$ cat config.mk
export PLATFORM = asap7
export DESIGN_NAME = clause_mem_arb
export DESIGN_NICKNAME = d
export VERILOG_FILES = /design/src/rtl/clause_mem_pkg.sv /design/src/rtl/rr_arbiter.sv /design/src/rtl/clause_mem_arb.sv
export SDC_FILE = /design/constraint.sdc
export NUM_CORES = 1
export LEC_CHECK = 0
export BUFFER_PORTS_ARGS = -buffer_cell BUFx3_ASAP7_75t_R
export CELL_PAD_IN_SITES_DETAIL_PLACEMENT = 0
export CELL_PAD_IN_SITES_GLOBAL_PLACEMENT = 1
export CORE_MARGIN = 3
export CORE_UTILIZATION = 25
export CORNER = BC
export DETAILED_ROUTE_END_ITERATION = 8
export PLACE_DENSITY = 0.59
export SYNTH_ARGS = -nofsm -noshare
export SYNTH_HDL_FRONTEND = slang
export SYNTH_SLANG_ARGS = --single-unit
$ cat constraint.sdc
# times in ps, capacitances in fF
create_clock -name clk -period 325 [get_ports clk]
set_clock_uncertainty 15 [all_clocks]
set_input_delay 32.5 -clock clk [delete_from_list [all_inputs] [get_ports clk]]
set_output_delay 32.5 -clock clk [all_outputs]
set_load 10 [all_outputs]
$ cat src/rtl/clause_mem_pkg.sv
// Shared types and clause-word layout for the BCP clause storage.
// The field offsets describe how literal/watch data is packed into one word.
package clause_mem_pkg;

  typedef enum logic {
    CLEAR = 1'b0,
    RUN   = 1'b1
  } state_t;

  localparam int CLAUSE_W = 18;

  // Two watched-literal indices followed by a clause size field.
  localparam int WATCH_W    = 7;
  localparam int WATCH0_LSB = 0;
  localparam int WATCH1_LSB = WATCH0_LSB + WATCH_W;
  localparam int SIZE_W     = 4;
  localparam int SIZE_LSB   = WATCH1_LSB + WATCH_W;

endpackage

$ cat src/rtl/rr_arbiter.sv
// Round-robin arbiter with a one-hot combinational grant.
// The most recent winner drops to lowest priority.
module rr_arbiter #(
  parameter int N = 2
) (
  input  logic         clk,
  input  logic         rst,
  input  logic [N-1:0] req,
  input  logic         en,
  output logic [N-1:0] grant
);

  localparam int LW = (N > 1) ? $clog2(N) : 1;

  logic [LW-1:0] last;
  logic [LW-1:0] grant_idx;
  logic          found;

  // The first pass covers ports above last and the second pass wraps around.
  always_comb begin
    grant     = '0;
    grant_idx = last;
    found     = 1'b0;
    if (en) begin
      for (int i = 0; i < N; i++) begin
        if (!found && req[i] && (i > int'(last))) begin
          grant[i]  = 1'b1;
          grant_idx = LW'(i);
          found     = 1'b1;
        end
      end
      for (int i = 0; i < N; i++) begin
        if (!found && req[i] && (i <= int'(last))) begin
          grant[i]  = 1'b1;
          grant_idx = LW'(i);
          found     = 1'b1;
        end
      end
    end
  end

  always_ff @(posedge clk or posedge rst) begin
    if (rst) begin
      last <= LW'(N - 1);
    end else if (found) begin
      last <= grant_idx;
    end
  end

endmodule

$ cat src/rtl/clause_mem_arb.sv
// Clause storage shared by several BCP requestors.
// A clear sequence fills the array after reset; each response lasts one cycle.
module clause_mem_arb
  import clause_mem_pkg::*;
#(
  parameter int                DATA_W      = CLAUSE_W,
  parameter int                DEPTH       = 8,
  parameter int                ADDR_W      = (DEPTH > 1) ? $clog2(DEPTH) : 1,
  parameter int                N_PORTS     = 2,
  parameter logic [DATA_W-1:0] CLEAR_VALUE = '0
) (
  input  logic                             clk,
  input  logic                             rst,
  input  logic                             clear_req,
  output logic                             busy,
  input  logic [N_PORTS-1:0]               req_valid,
  output logic [N_PORTS-1:0]               req_ready,
  input  logic [N_PORTS-1:0]               req_write,
  input  logic [N_PORTS-1:0][ADDR_W-1:0]   req_addr,
  input  logic [N_PORTS-1:0][DATA_W-1:0]   req_wdata,
  output logic [N_PORTS-1:0]               rsp_valid,
  output logic [DATA_W-1:0]                rsp_data,
  output logic                             rsp_err
);

  state_t            state;
  logic [ADDR_W-1:0] clr_addr;
  logic [DATA_W-1:0] mem [DEPTH];

  logic [N_PORTS-1:0] grant;
  logic               any_grant;
  logic               sel_write;
  logic [ADDR_W-1:0]  sel_addr;
  logic [DATA_W-1:0]  sel_wdata;
  logic               in_range;

  rr_arbiter #(
    .N(N_PORTS)
  ) u_arb (
    .clk  (clk),
    .rst  (rst),
    .req  (req_valid),
    .en   (state == RUN),
    .grant(grant)
  );

  assign req_ready = grant;
  assign any_grant = |grant;
  assign in_range  = int'(sel_addr) < DEPTH;

  always_comb begin
    sel_write = 1'b0;
    sel_addr  = '0;
    sel_wdata = '0;
    for (int i = 0; i < N_PORTS; i++) begin
      if (grant[i]) begin
        sel_write = req_write[i];
        sel_addr  = req_addr[i];
        sel_wdata = req_wdata[i];
      end
    end
  end

  // A clear request during CLEAR restarts the sweep from address 0.
  always_ff @(posedge clk or posedge rst) begin
    if (rst) begin
      state    <= CLEAR;
      clr_addr <= '0;
      busy     <= 1'b1;
    end else begin
      case (state)
        CLEAR: begin
          if (clear_req) begin
            clr_addr <= '0;
          end else if (clr_addr == ADDR_W'(DEPTH - 1)) begin
            state    <= RUN;
            busy     <= 1'b0;
            clr_addr <= '0;
          end else begin
            clr_addr <= clr_addr + 1'b1;
          end
        end
        RUN: begin
          if (clear_req) begin
            state    <= CLEAR;
            busy     <= 1'b1;
            clr_addr <= '0;
          end
        end
        default: begin
          state    <= CLEAR;
          busy     <= 1'b1;
          clr_addr <= '0;
        end
      endcase
    end
  end

  always_ff @(posedge clk) begin
    if (state == CLEAR) begin
      mem[clr_addr] <= CLEAR_VALUE;
    end else if (any_grant && sel_write && in_range) begin
      mem[sel_addr] <= sel_wdata;
    end
  end

  // Out-of-range accesses still respond, but with zero data and the error flag set.
  always_ff @(posedge clk or posedge rst) begin
    if (rst) begin
      rsp_valid <= '0;
      rsp_data  <= '0;
      rsp_err   <= 1'b0;
    end else begin
      rsp_valid <= grant;
      rsp_err   <= any_grant && !in_range;
      if (!any_grant || !in_range) begin
        rsp_data <= '0;
      end else if (sel_write) begin
        rsp_data <= sel_wdata;
      end else begin
        rsp_data <= mem[sel_addr];
      end
    end
  end

endmodule
==> After elaboration in Yosys (flattened, before gate mapping) <==
Memory sizes are Yosys's and may differ from the RTL's.
Index checks and enable logic that the tools add are counted.
{ "classes": {"n_eq_ne": 4, "bitwise": 1, "n_lt_le_gt_ge": 2, "reduce_logical": 12, "n_mux": 39, "addsub": 1} }
{ "op_table": {"columns": ["op", "n"], "rows": [
  ["2-to-1 mux 18 bit", 5],
  ["2-to-1 mux 1 bit", 24],
  ["2-to-1 mux 3 bit", 6],
  ["OR reduction 18 bit", 1],
  ["inequality test 2 bit, second input constant", 3],
  ["one-hot mux 3 bit (2 select lines)", 1],
  ["AND reduction 3 bit", 2],
  ["logical AND 1 bit", 5],
  ["one-hot mux 1 bit (2 select lines)", 2],
  ["adder 3 x 1 -> 3 bit, second input constant", 1],
  ["== test 3 bit, second input constant", 1],
  ["nonzero test 3 bit", 1],
  ["logical NOT 1 bit", 2],
  ["2-to-1 mux 2 bit", 1],
  ["OR reduction 2 bit", 1],
  ["> comparator 1 bit, first input constant", 1],
  ["less-or-equal comparator 1 bit, first input constant", 1],
  ["NOT 1 bit", 1]
]} }
{ "totals": {"input_bits": 49, "mem_bits_rw": 144, "n_memories": 1, "ff_bits": 26, "out_inout_bits": 24, "wordCells": 66} }
{ "mem_list": {"columns": ["memory", "words", "word_bits", "read_ports", "rd_ports_with_merged_regs", "wr", "line_no", "rtl"], "rows": [
  ["mem", 8, 18, 1, 0, 1, "clause_mem_arb.sv:28", "logic [DATA_W-1:0] mem [DEPTH];"]
]} }

==> Logic depth before layout (Yosys ltp) <==
Gate-level depths: netlist of the first run.
{ "depth": {"ltp_word": 21, "ltp_mapped": 11} }

==> Modules after synthesis <==
A second synthesis of the first run with hierarchy kept.
{ "hier_totals": {"hier_cells": 971, "area_unflattened_um2": 132.868} }
{ "modules_own_cells": {"columns": ["module", "cells_per_inst", "seq_area_each_um2", "area_each_um2", "instances"], "rows": [
  ["clause_mem_arb", 961, 51.467, 131.759, 1],
  ["rr_arbiter", 10, 0.379, 1.108, 1]
]} }

==> Worst setup path after synthesis of the first run <==
Ideal clock, no wire load.
{ "synth_path": {"path_type": "reg2reg", "start": "reg u_arb.last", "end": "mem mem[5][15] (netlist bit)", "t_arrival_ps": 215.5, "slack_ps": 79.5, "required_time_ps": 295.0, "setup_time_ps": 15.0, "path_stages_with_launch": 9, "cell_sequence": "DFFASRHQNx1 > AND2x2 > OR3x1 > AO221x2 > OA31x2 > BUFx4f > BUFx4f > NAND2x1 > OA21x2"} }
{ "synth_via": {"elab_chain_len": 20} }
{ "synth_rtl": {"columns": ["element", "line_no", "rtl"], "rows": [
  ["from (decl)", "rr_arbiter.sv:15", "logic [LW-1:0] last;"],
  ["from (signal assigned)", "rr_arbiter.sv:44", "last <= LW'(N - 1);"],
  ["from (signal assigned)", "rr_arbiter.sv:46", "last <= grant_idx;"],
  ["> comparator 1 bit", "rr_arbiter.sv:26", "if (!found && req[i] && (i > int'(last))) begin"],
  ["logical AND 1 bit", "rr_arbiter.sv:26", null],
  ["2-to-1 mux 1 bit", "rr_arbiter.sv:26", null],
  ["2-to-1 mux 1 bit", "rr_arbiter.sv:24", "if (en) begin"],
  ["logical NOT 1 bit", "rr_arbiter.sv:33", "if (!found && req[i] && (i <= int'(last))) begin"],
  ["logical AND 1 bit", "rr_arbiter.sv:33", null],
  ["2-to-1 mux 1 bit", "rr_arbiter.sv:33", null],
  ["2-to-1 mux 1 bit", "rr_arbiter.sv:24", null],
  ["(+4 left out)", null, null],
  ["2-to-1 mux 2 bit (*)", "rr_arbiter.sv:24", null],
  ["OR reduction 2 bit or 2-to-1 mux 1 bit (tied branches)", "clause_mem_arb.sv:48, clause_mem_arb.sv:56", null],
  ["logical AND 1 bit", "clause_mem_arb.sv:102", "end else if (any_grant && sel_write && in_range) begin"],
  ["2-to-1 mux 1 bit", "clause_mem_arb.sv:102", null],
  ["2-to-1 mux 1 bit", "clause_mem_arb.sv:100", "if (state == CLEAR) begin"],
  ["2-to-1 mux 1 bit (implied by the code)", "clause_mem_arb.sv:103", "mem[sel_addr] <= sel_wdata;"],
  ["OR reduction 18 bit (no source line)", null, null],
  ["2-to-1 mux 18 bit (no source line) (tied with other cells)", null, null],
  ["to (decl)", "clause_mem_arb.sv:28", null]
]} }
Mark *: on every way between the ends. The rest lies on a longest branch, timed or not. The select of a mux whose other input is x is not followed.

==> Final worst setup path of the first run <==
{ "layout_path": {"start": "reg u_arb.last", "end": "out req_ready[1]"} }
{ "layout_via": {"elab_chain_len": 13} }
{ "layout_rtl": {"columns": ["element", "line_no", "rtl"], "rows": [
  ["> comparator 1 bit", "rr_arbiter.sv:26", null],
  ["logical AND 1 bit", "rr_arbiter.sv:26", null],
  ["2-to-1 mux 1 bit", "rr_arbiter.sv:26", null],
  ["2-to-1 mux 1 bit", "rr_arbiter.sv:24", null],
  ["logical NOT 1 bit", "rr_arbiter.sv:33", null],
  ["logical AND 1 bit", "rr_arbiter.sv:33", null],
  ["2-to-1 mux 1 bit", "rr_arbiter.sv:33", null],
  ["2-to-1 mux 1 bit", "rr_arbiter.sv:24", null],
  ["logical NOT 1 bit", "rr_arbiter.sv:33", null],
  ["logical AND 1 bit (2 in series)", "rr_arbiter.sv:33", null],
  ["2-to-1 mux 1 bit (*)", "rr_arbiter.sv:33", null],
  ["2-to-1 mux 2 bit (*)", "rr_arbiter.sv:24", null],
  ["to (decl)", "clause_mem_arb.sv:17", "output logic [N_PORTS-1:0] req_ready,"]
]} }
Marks and branches as above.

==> metrics.md, run 1 <==
| Metric | Value |
|---|---|
| Status | finished clean |
| Seq/Total Area, Yosys | 0.406 |
| Crit Path Max Fanout | 20 |
| Hold Path Class | in2reg |
| CTS root buffer | BUFx8 |
| Post-synthesis adder-cell area fraction | 0 |
| Antenna-violating nets left | 0 |
| Die W | 28.6 µm |
| Total Routed Length | 3410 µm |
| Core area | 500 µm² |
| Starting Density | 0.256 |
| Num ports | 73 |
| Seq cells post-synth | 170 |
| Distinct cells, synth | 35 |
| Final setup fails | 0 |
| Pin count of the biggest net entering global routing | 37 |
| Cell Area, Synth | 128 µm² |
| Worst setup startpoint | u_arb.last |
| Synth warn | 1 |
| DRC viols | 0 |
| Setup bufs post-CTS | 0 |
| Clk Latency, worst-skew pair | 61 ps |
| Post-layout min period | 305 ps |
| PostCTS Resize Cnt | 0 |
| Worst reg2reg setup slack | 30 ps |
| Count of final hold-check violations | 0 |
| 1st-pass router iterations | 4 |
| Syn_area_per_cell | 0.140 µm² |
| Leakage power | 0.0934 µW |
| Cts bufs inserted | 17 |
| Reg area | 51.8 µm² |
| WP data required | 278 ps |
| Simple-gate share of the synthesized area | 0.166 |
| CTS Sinks | 170 |
| R2r endpoint | rsp_data[1] |
| Period utilisation layout | 0.940 |
| Crit end category | output port |
| M3 usage | 0.0887 |
| Routed vias/inst | 7.60 |
| H-tree levels | 4 |
| Min-Delay Path Depth | 4 |
| Post-synthesis compound-gate area fraction | 0.352 |
| Max IR drop VDD | 5.49 mV |
| Main combinational cell family by area after synthesis | compound AO/OA/AOI/OAI gates |
| Vias | 9149 |
| Cell row count | 82 |
| DP Area | 135 µm² |
| CTS tree | built |
| Worst-margin pin slew | 125 ps |
| GRT Overall Usage | 0.0492 |
| Setup_tns | 0 ps |
| CP startpoint kind | flip-flop |
| Post-synthesis cell count | 915 |
| Power Density | 18800 nW/µm² |
| Max Cap Viol | 0 |
| Crit Path Category | reg2out |
| Ratio of cells with drive above 1 in the final layout | 0.413 |
| Clock tree buffer depth | 2 |
| Unrepaired setup endpoints after global routing | false |
| Final Cell Area | 146 µm² |
| Max-slew headroom | 0.609 |
| Vias in the first global route | 8076 |
| Die height | 28.6 µm |
| Crit path to | req_ready[1] |
| GPL Wtd Cong | 0.554 |
| Port Buffers | 71 |
| Clk slew on worst S/H paths | 10 ps |
| Final slew viol count | 0 |
| Area growth from synthesis to layout | 14.2% |
| CTS hold repair buffers | 48 |
| XOR/XNOR share of the synthesized area | 0.00251 |
| Remaining Overflow, GRT | 0 |
| Die Area | 818 µm² |
| NumNets Final | 1077 |
| Reg2reg start | state |
| DR iter-0 viols | 157 |
| GR peak layer | M2 |
| Number of fill cells | 2234 |
| Routed WL per cell | 2.83 µm |
| M2 usage | 0.122 |
| Multi-input logic area | 66.4 µm² |
| M4 Use GR | 0.0198 |
| FMAX | 3270 MHz |
| Antenna cells | 0 |
| Worst Path Arrival | 258 ps |
| Reg2Reg Depth | 6 |
| HPWL after DPL | 2410 µm |
| First-pass GRT wire length | 4990 µm |
-- where the power goes --
group	total [µW]	switching, µW	internal [µW]
combinational	608	236	372
clock	940	343	596
sequential	1190	120	1070
total	2740	699	2040
-- worst min path at each step --
stage                   from            to  slack (ps)
5_1_grt        req_wdata[35]    mem[4][17]           2
3_3_place_gp       mem[7][8]     mem[7][8]          20
4_1_cts        req_wdata[35]  rsp_data[17]         0.5
6_report       req_wdata[35]    mem[4][17]           2
3_5_place_dp       mem[7][6]     mem[7][6]          20
2_1_floorplan      clear_req         state          12
-- stage by stage --
stage | power (µW) | instances | setup slack (ps) | util | hold slack, ps
2_1_floorplan | 1760 | 940 | 79.5 | - | 11.5
3_3_place_gp | 1810 | 1125 | 47.3 | 0.270 | 19.7
3_5_place_dp | 1810 | 1125 | 45.5 | 0.270 | 20.0
4_1_cts | 2750 | 1204 | 16.4 | 0.292 | 0.465
5_1_grt | 2810 | 1204 | 7.27 | 0.292 | 1.56
6_report | 2740 | 1204 | 19.5 | 0.292 | 2.37
-- state kept, by name, indices dropped and copies added, names as in the netlist --
name and flops:
busy 1, clr_addr 3, mem 144, rsp_data 18, rsp_valid 2, state 1
u_arb.last 1
-- final cells by class --
cell class	count	share of cell area
multi-input combinational	624	0.456
clock buffer	27	0.0469
sequential	170	0.356
inverter	39	0.0123
clock inverter	4	0.00240
timing repair buffer	149	0.0862
tap	164	0.0328
tie	27	0.00810
-- cell families (layout without fill, tap and decap cells) --
kind of cell	count (synthesis)	in the layout
xor+xnor	2	2
buf+inv	119	219
compound gates	386	386
flops	170	170
simple gates	236	236
other cells	2	27
-- cells in the final DEF (no fill, tap or decap), drive strengths merged --
cell type and n:
AND2 63, AND3 2, AND4 6, AO21 80, AO211 4, AO221 20
AOI21 4, BUF 176, DFFASRHQN 26, DFFHQN 144, INV 43, NAND2 94
NOR2 3, NOR3 1, OA21 92, OA211 55, OA221 18, OA31 4
OAI21 109, OR2 2, OR3 62, OR4 3, TIEHI 26, TIELO 1
XNOR2 2
-- worst max-delay path, cell delays in order (launching register included) --
cell,delay (ps)
DFFASRHQNx1,53
INVx2,20
AO211x2,44
INVx2,36
BUFx3,33
-- metal layers --
layer / share of wire / wire length (µm)
M2: 0.46 / 1570
M3: 0.44 / 1490
M4: 0.082 / 279
M5: 0.019 / 66
M6: 0 / 0
M7: 0 / 0
-- cells in the mapped netlist --
library cell	number	area [µm²]
AO21x1	79	6.91
OA211x2	55	6.42
OA31x2	4	0.875
OA221x2	18	4.20
TIEHIx1	1	0.0437
OAI21x1	109	12.7
OA21x2	92	9.39
DFFASRHQNx1	26	9.86
INVx2	3	0.175
TIELOx1	1	0.0437
BUFx3	17	1.49
AO211x2	4	0.933
NAND2x1	94	8.22
NOR3x1	1	0.160
BUFx4f	6	0.700
AOI21x1	4	0.467
BUFx12f	1	0.262
AND2x4	2	0.292
INVx1	35	1.53
AO221x2	1	0.160
BUFx2	42	3.06
AO21x2	1	0.102
DFFHQNx1	144	42.0
INVx4	1	0.0875
XNOR2x2	2	0.321
BUFx6f	14	2.04
NOR2x2	3	0.437
AND2x2	61	5.34
OR3x1	62	5.42
AND3x1	2	0.175
OR4x2	1	0.117
AO221x1	19	2.77
OR2x2	2	0.175
OR4x1	2	0.204
AND4x1	6	0.612
No activity file was read; power rests on OpenSTA's default activity.
==> inputs of run 2 (changes only) <==
- CORE_UTILIZATION: 25 -> 49
- PLACE_DENSITY: 0.59 -> 0.92
==> metrics.md, run 2 (synthesis gave the netlist of run 1 again) <==
| Metric | Value |
|---|---|
| Die W | 22.1 µm (was 28.6 µm) |
| Final setup fails | 0 (unchanged) |
| NumNets Final | 1084 (was 1077) |
| Starting Density | 0.507 (was 0.256) |
| Top delay family on crit path | buffers and inverters (unchanged) |
| FMAX | 3210 MHz (was 3270 MHz) |
| DRC viols | 0 (unchanged) |
| Hold EP | rsp_data[14] (was mem[4][17]) |
| Final WS setup | 13.9 ps (was 19.5 ps) |
| Worst setup startpoint | u_arb.last (unchanged) |
| Setup_tns | 0 ps (unchanged) |
| Crit path largest cell delay | 55 ps (was 53 ps) |
| Number of fill cells | 1297 (was 2234) |
| Final slew viol count | 0 (unchanged) |
| Place WS | 44.2 ps (was 45.5 ps) |
| Setup bufs post-CTS | 0 (unchanged) |
| Largest regs | mem: 144 flops, rsp_data: 18 flops, clr_addr: 3 flops (unchanged) |
| Remaining Overflow, GRT | 0 (unchanged) |
| Port Buffers | 71 (unchanged) |
| Worst reg2reg setup slack | 38 ps (was 30 ps) |
| Hold Path Class | in2reg (unchanged) |
| Count of final hold-check violations | 0 (unchanged) |
| DR iter-0 viols | 200 (was 157) |
| Unrepaired setup endpoints after global routing | false (unchanged) |
| Core area | 252 µm² (was 500 µm²) |
| Leading cell type in the layout, fill and taps excluded | DFFHQNx1 (unchanged) |
| GPL Wtd Cong | 0.578 (was 0.554) |
| Cell count after placement | 1079 (was 1125) |
| Status | finished clean (unchanged) |
| Ratio of cells with drive above 1 in the final layout | 0.418 (was 0.413) |
| M2 usage | 0.166 (was 0.122) |
| Reg2Reg Depth | 6 (unchanged) |
| Most flops, register | mem (unchanged) |
| Max IR drop VDD | 6.77 mV (was 5.49 mV) |
| WP data required | 278 ps (about the same) |
| Leakage power | 0.0917 µW (was 0.0934 µW) |
| Antenna cells | 0 (unchanged) |
| Max-slew headroom | 0.413 (was 0.609) |
| Clk Latency, worst-skew pair | 64 ps (was 61 ps) |
| First-pass GRT wire length | 4680 µm (was 4990 µm) |
| Max FFs per register | 144 (unchanged) |
| Vias | 9372 (was 9149) |
| Critical path buffer and inverter count | 3 (unchanged) |
| Crit end category | output port (unchanged) |
| Max Cap Viol | 0 (unchanged) |
| CTS root buffer | BUFx4 (was BUFx8) |
| Pin count of the biggest net entering global routing | 37 (unchanged) |
| Die height | 22.1 µm (was 28.6 µm) |
| Period utilisation layout | 0.957 (was 0.940) |
| Crit Path Max Fanout | 20 (unchanged) |
| Post-Layout Cell Count | 1164 (was 1204) |
| Min-Delay Path Depth | 5 (was 4) |
| Num ports | 73 (unchanged) |
| M3 usage | 0.155 (was 0.0887) |
| Routed vias/inst | 8.05 (was 7.60) |
| Cts bufs inserted | 17 (unchanged) |
| Clock tree buffer depth | 2 (unchanged) |
| H-tree levels | 4 (unchanged) |
| GRT Overall Usage | 0.0758 (was 0.0492) |
| CTS Sinks | 170 (unchanged) |
| Die Area | 490 µm² (was 818 µm²) |
| Design Power | 2470 µW (was 2740 µW) |
| Worst-margin pin slew | 188 ps (was 125 ps) |
| Hold Startpoint | req_wdata[32] (was req_wdata[35]) |
| CP startpoint kind | flip-flop (unchanged) |
| Clk slew on worst S/H paths | 13 ps (was 10 ps) |
| HPWL after DPL | 2070 µm (was 2410 µm) |
| Antenna-violating nets left | 0 (unchanged) |
| Cell row count | 58 (was 82) |
| CTS tree | built (unchanged) |
| Multi-input logic area | 66.4 µm² (unchanged) |
| Power Density | 17300 nW/µm² (was 18800 nW/µm²) |
| Routed WL per cell | 2.68 µm (was 2.83 µm) |
| Final core occ | 0.566 (was 0.292) |
| Post-layout min period | 311 ps (was 305 ps) |
| M4 Use GR | 0.0216 (was 0.0198) |
| R2r endpoint | rsp_data[10] (was rsp_data[1]) |
| Area growth from synthesis to layout | 11.7% (was 14.2%) |
| Crit Path Category | reg2out (unchanged) |
| Reg2reg start | state (unchanged) |
| GR peak layer | M2 (unchanged) |
| Worst Path Arrival | 264 ps (was 258 ps) |
| Most frequent cells in the layout | 144 x DFFHQNx1, 109 x OAI21x1, 97 x BUFx3 (unchanged) |
| CP max-delay cell | DFFASRHQNx1 (unchanged) |
| Crit. path cell count | 4 (unchanged) |
| Total Routed Length | 3120 µm (was 3410 µm) |
| Reg area | 51.8 µm² (unchanged) |
| Cells along the critical path | INVx2 > AO211x2 > INVx3 > BUFx3 (was INVx2 > AO211x2 > INVx2 > BUFx3) |
| 1st-pass router iterations | 4 (unchanged) |
| Vias in the first global route | 8196 (was 8076) |
run 2: changes by cell type in the layout (fill, tap and decap cells not counted), sizes merged:
cell / delta
BUF: +7
INV: +1
run 2: how the worst max path moves through the flow:
stage | to | slack [ps]
after floorplan | mem[5][15] | 79
after global placement | mem[6][12] | 49
after detailed placement | mem[6][11] | 44
after CTS | req_ready[1] | 6
after global routing | req_ready[1] | 3
final | req_ready[1] | 14
run 2: worst min-delay path, cell delays in order:
cell,delay (ps)
BUFx3,10
AND2x2,15
OAI21x1,8
BUFx2,19
OAI21x1,7
run 2: repair_timing:
action                     in CTS  in global routing
hold endpoints to repair       80                  7
resized for setup               0                  1
hold buffers                   47                  6
setup endpoints to repair       0                  1
run 2: metal layers:
layer,wire [µm],up-vias
M4,358,101
M5,139,0
M6,0,0
M7,0,-
M2,1090,5081
M1,-,3456
M3,1530,734
run 2: cell type report:
cell class              count  share of cell area
well taps                 116              0.0237
multi-input cells         624               0.465
repair buffers            156              0.0927
clock buffers              27              0.0308
tie cells                  27             0.00828
clock inverters             5             0.00307
flip-flops and latches    170               0.363
inverters                  39              0.0127
run 2: report_power, final:
group          internal [µW]  total (µW)  switching (µW)  leakage, µW
Sequential              1070        1190             123       0.0254
Combinational            373         611             238       0.0620
Clock                    366         667             302      0.00428
Total                   1810        2470             663       0.0917
run 2: per-stage QoR:
step	cell area, µm²	hold WS [ps]
6_report	143	0.783
5_1_grt	143	0.0385
4_1_cts	142	0.0104
3_5_place_dp	134	20.0
3_3_place_gp	134	19.9
2_1_floorplan	129	11.5
==> inputs of run 3 (changes only) <==
- CORE_ASPECT_RATIO: default -> 0.8
==> metrics.md, run 3 (synthesis gave the netlist of run 1 again) <==
| Metric | Value |
|---|---|
| Place WS | 26.2 ps (was 44.2 ps) |
| Worst Path Arrival | 263 ps (was 264 ps) |
| Final setup fails | 0 (unchanged) |
| DRC viols | 0 (unchanged) |
| Crit Path Max Fanout | 20 (unchanged) |
| Reg area | 51.8 µm² (unchanged) |
| Ratio of cells with drive above 1 in the final layout | 0.424 (was 0.418) |
| Cells along the critical path | INVx2 > AO211x2 > INVx3 > BUFx3 (unchanged) |
| Antenna cells | 0 (unchanged) |
| CTS Sinks | 170 (unchanged) |
| Largest regs | mem: 144 flops, rsp_data: 18 flops, clr_addr: 3 flops (unchanged) |
| Hold_ws | 1.20 ps (was 0.783 ps) |
| Leading cell type in the layout, fill and taps excluded | DFFHQNx1 (unchanged) |
| Worst-margin pin slew | 114 ps (was 188 ps) |
| HPWL after DPL | 2090 µm (was 2070 µm) |
| Top layer in use | M5 (unchanged) |
| 1st-pass router iterations | 6 (was 4) |
| Vias | 9516 (was 9372) |
| Hold Path Class | in2reg (unchanged) |
| Post-layout min period | 310 ps (was 311 ps) |
| First-pass GRT wire length | 4810 µm (was 4680 µm) |
| Power Density | 17500 nW/µm² (was 17300 nW/µm²) |
| M4 wire len | 387 µm (was 358 µm) |
| Crit Path Category | reg2out (unchanged) |
| Routed WL per cell | 2.80 µm (was 2.68 µm) |
| Clock tree buffer depth | 2 (unchanged) |
| Num ports | 73 (unchanged) |
| Die height | 20.4 µm (was 22.1 µm) |
| GPL Wtd Cong | 0.564 (was 0.578) |
| Setup_tns | 0 ps (unchanged) |
| Multi-input logic area | 66.6 µm² (was 66.4 µm²) |
| Period utilisation layout | 0.955 (was 0.957) |
| Die W | 24.0 µm (was 22.1 µm) |
| NumNets Final | 1094 (was 1084) |
| Count of final hold-check violations | 0 (unchanged) |
| Final slew viol count | 0 (unchanged) |
| Routed vias/inst | 8.19 (was 8.05) |
| Leakage power | 0.0921 µW (was 0.0917 µW) |
| Max FFs per register | 144 (unchanged) |
| Core area | 252 µm² (about the same) |
| Port Buffers | 71 (unchanged) |
| Max Cap Viol | 0 (unchanged) |
| Unrepaired setup endpoints after global routing | false (unchanged) |
| DR iter-0 viols | 190 (was 200) |
| CTS tree | built (unchanged) |
| Max-slew headroom | 0.645 (was 0.413) |
| Remaining Overflow, GRT | 0 (unchanged) |
| Area growth from synthesis to layout | 12.3% (was 11.7%) |
| Most frequent cells in the layout | 144 x DFFHQNx1, 109 x OAI21x1, 96 x BUFx3 (was 144 x DFFHQNx1, 109 x OAI21x1, 97 x BUFx3) |
| Critical path buffer and inverter count | 3 (unchanged) |
| Total Routed Length | 3250 µm (was 3120 µm) |
| Number of fill cells | 1212 (was 1297) |
| Most flops, register | mem (unchanged) |
| Crit end category | output port (unchanged) |
| Pin count of the biggest net entering global routing | 37 (unchanged) |
| CTS root buffer | BUFx4 (unchanged) |
| Final Cell Area | 143 µm² (about the same) |
| WP data required | 278 ps (about the same) |
| GRT Overall Usage | 0.0782 (was 0.0758) |
| Starting Density | 0.506 (was 0.507) |
| Cell row count | 52 (was 58) |
| DP Area | 133 µm² (was 134 µm²) |
| Die Area | 491 µm² (was 490 µm²) |
| Design Power | 2510 µW (was 2470 µW) |
| FMAX | 3220 MHz (was 3210 MHz) |
| Top delay family on crit path | buffers and inverters (unchanged) |
| CP startpoint kind | flip-flop (unchanged) |
| Final WS setup | 14.7 ps (was 13.9 ps) |
| Cts bufs inserted | 17 (unchanged) |
| Antenna-violating nets left | 0 (unchanged) |
| Clk Latency, worst-skew pair | 66 ps (was 64 ps) |
| M3 routed WL | 1630 µm (was 1530 µm) |
| Max IR drop VDD | 6.79 mV (was 6.77 mV) |
| WL M2 | 1090 µm (about the same) |
| Crit path largest cell delay | 55 ps (about the same) |
| Clk slew on worst S/H paths | 14 ps (was 13 ps) |
| Status | finished clean (unchanged) |
| Vias in the first global route | 8345 (was 8196) |
| CP max-delay cell | DFFASRHQNx1 (unchanged) |
| H-tree levels | 4 (unchanged) |
run 3: cell types whose count changed in the layout (fill, tap and decap cells not counted), moves of 2 or more:
cell	change
INVx3	+3
BUFx2	+8
BUFx6f	-2
BUFx4f	-3
BUFx8	+2
run 3: timing repair:
action / CTS / global route
setup buffers: 0 / 1
endpoints found under the hold margin: 94 / 8
hold buffers: 62 / 3
resized for setup: 1 / 1
endpoints found under the setup margin: 1 / 2
pin swaps: 1 / 0
gates cloned: 1 / 0
run 3: power by group:
group | leakage, µW | internal, µW | total [µW] | switching, µW
Sequential | 0.0254 | 1070 | 1190 | 121
Clock | 0.00461 | 383 | 700 | 317
Combinational | 0.0621 | 376 | 624 | 248
Total | 0.0921 | 1830 | 2510 | 686
run 3: routing by layer:
layer / global-route usage / vias to the layer above
M1: - / 3479
M2: 0.166 / 5134
M3: 0.165 / 772
M4: 0.0231 / 131
M5: 0.0248 / 0
M6: 0 / 0
M7: 0 / -
run 3: per-stage QoR:
stage / utilization / instances
6_report: 0.568 / 1162
5_1_grt: 0.568 / 1162
4_1_cts: 0.566 / 1158
3_5_place_dp: 0.527 / 1063
3_3_place_gp: 0.527 / 1063
2_1_floorplan: - / 940
run 3: area by class of cell:
class                           count  area share
Tie cell                           27     0.00824
Timing Repair Buffer              165      0.0957
Tap cell                          104      0.0212
Multi-Input combinational cell    625       0.465
Inverter                           39      0.0127
Clock inverter                      9     0.00529
Sequential cell                   170       0.362
Clock buffer                       23      0.0302
run 3: worst paths after layout:
path	startpoint	end	slack, ps	depth (start not counted)
setup / recovery	u_arb.last	req_ready[1]	15	4
hold / removal	req_wdata[28]	mem[0][10]	1	5
setup reg to reg	u_arb.last	mem[2][4]	31	7
hold reg to reg	mem[7][14]	mem[7][14]	20	1
max in group asynchronous	rst	u_arb.last	217	5
min in group asynchronous	rst	rsp_data[9]	2	4
run 3: worst reg2reg max path: stages (launching register included):
cell and delay (ps):
DFFASRHQNx1 55, INVx2 24, AO211x2 31, AO21x1 25
AND4x1 47, NOR2x2 52, OAI21x1 22, BUFx2 16
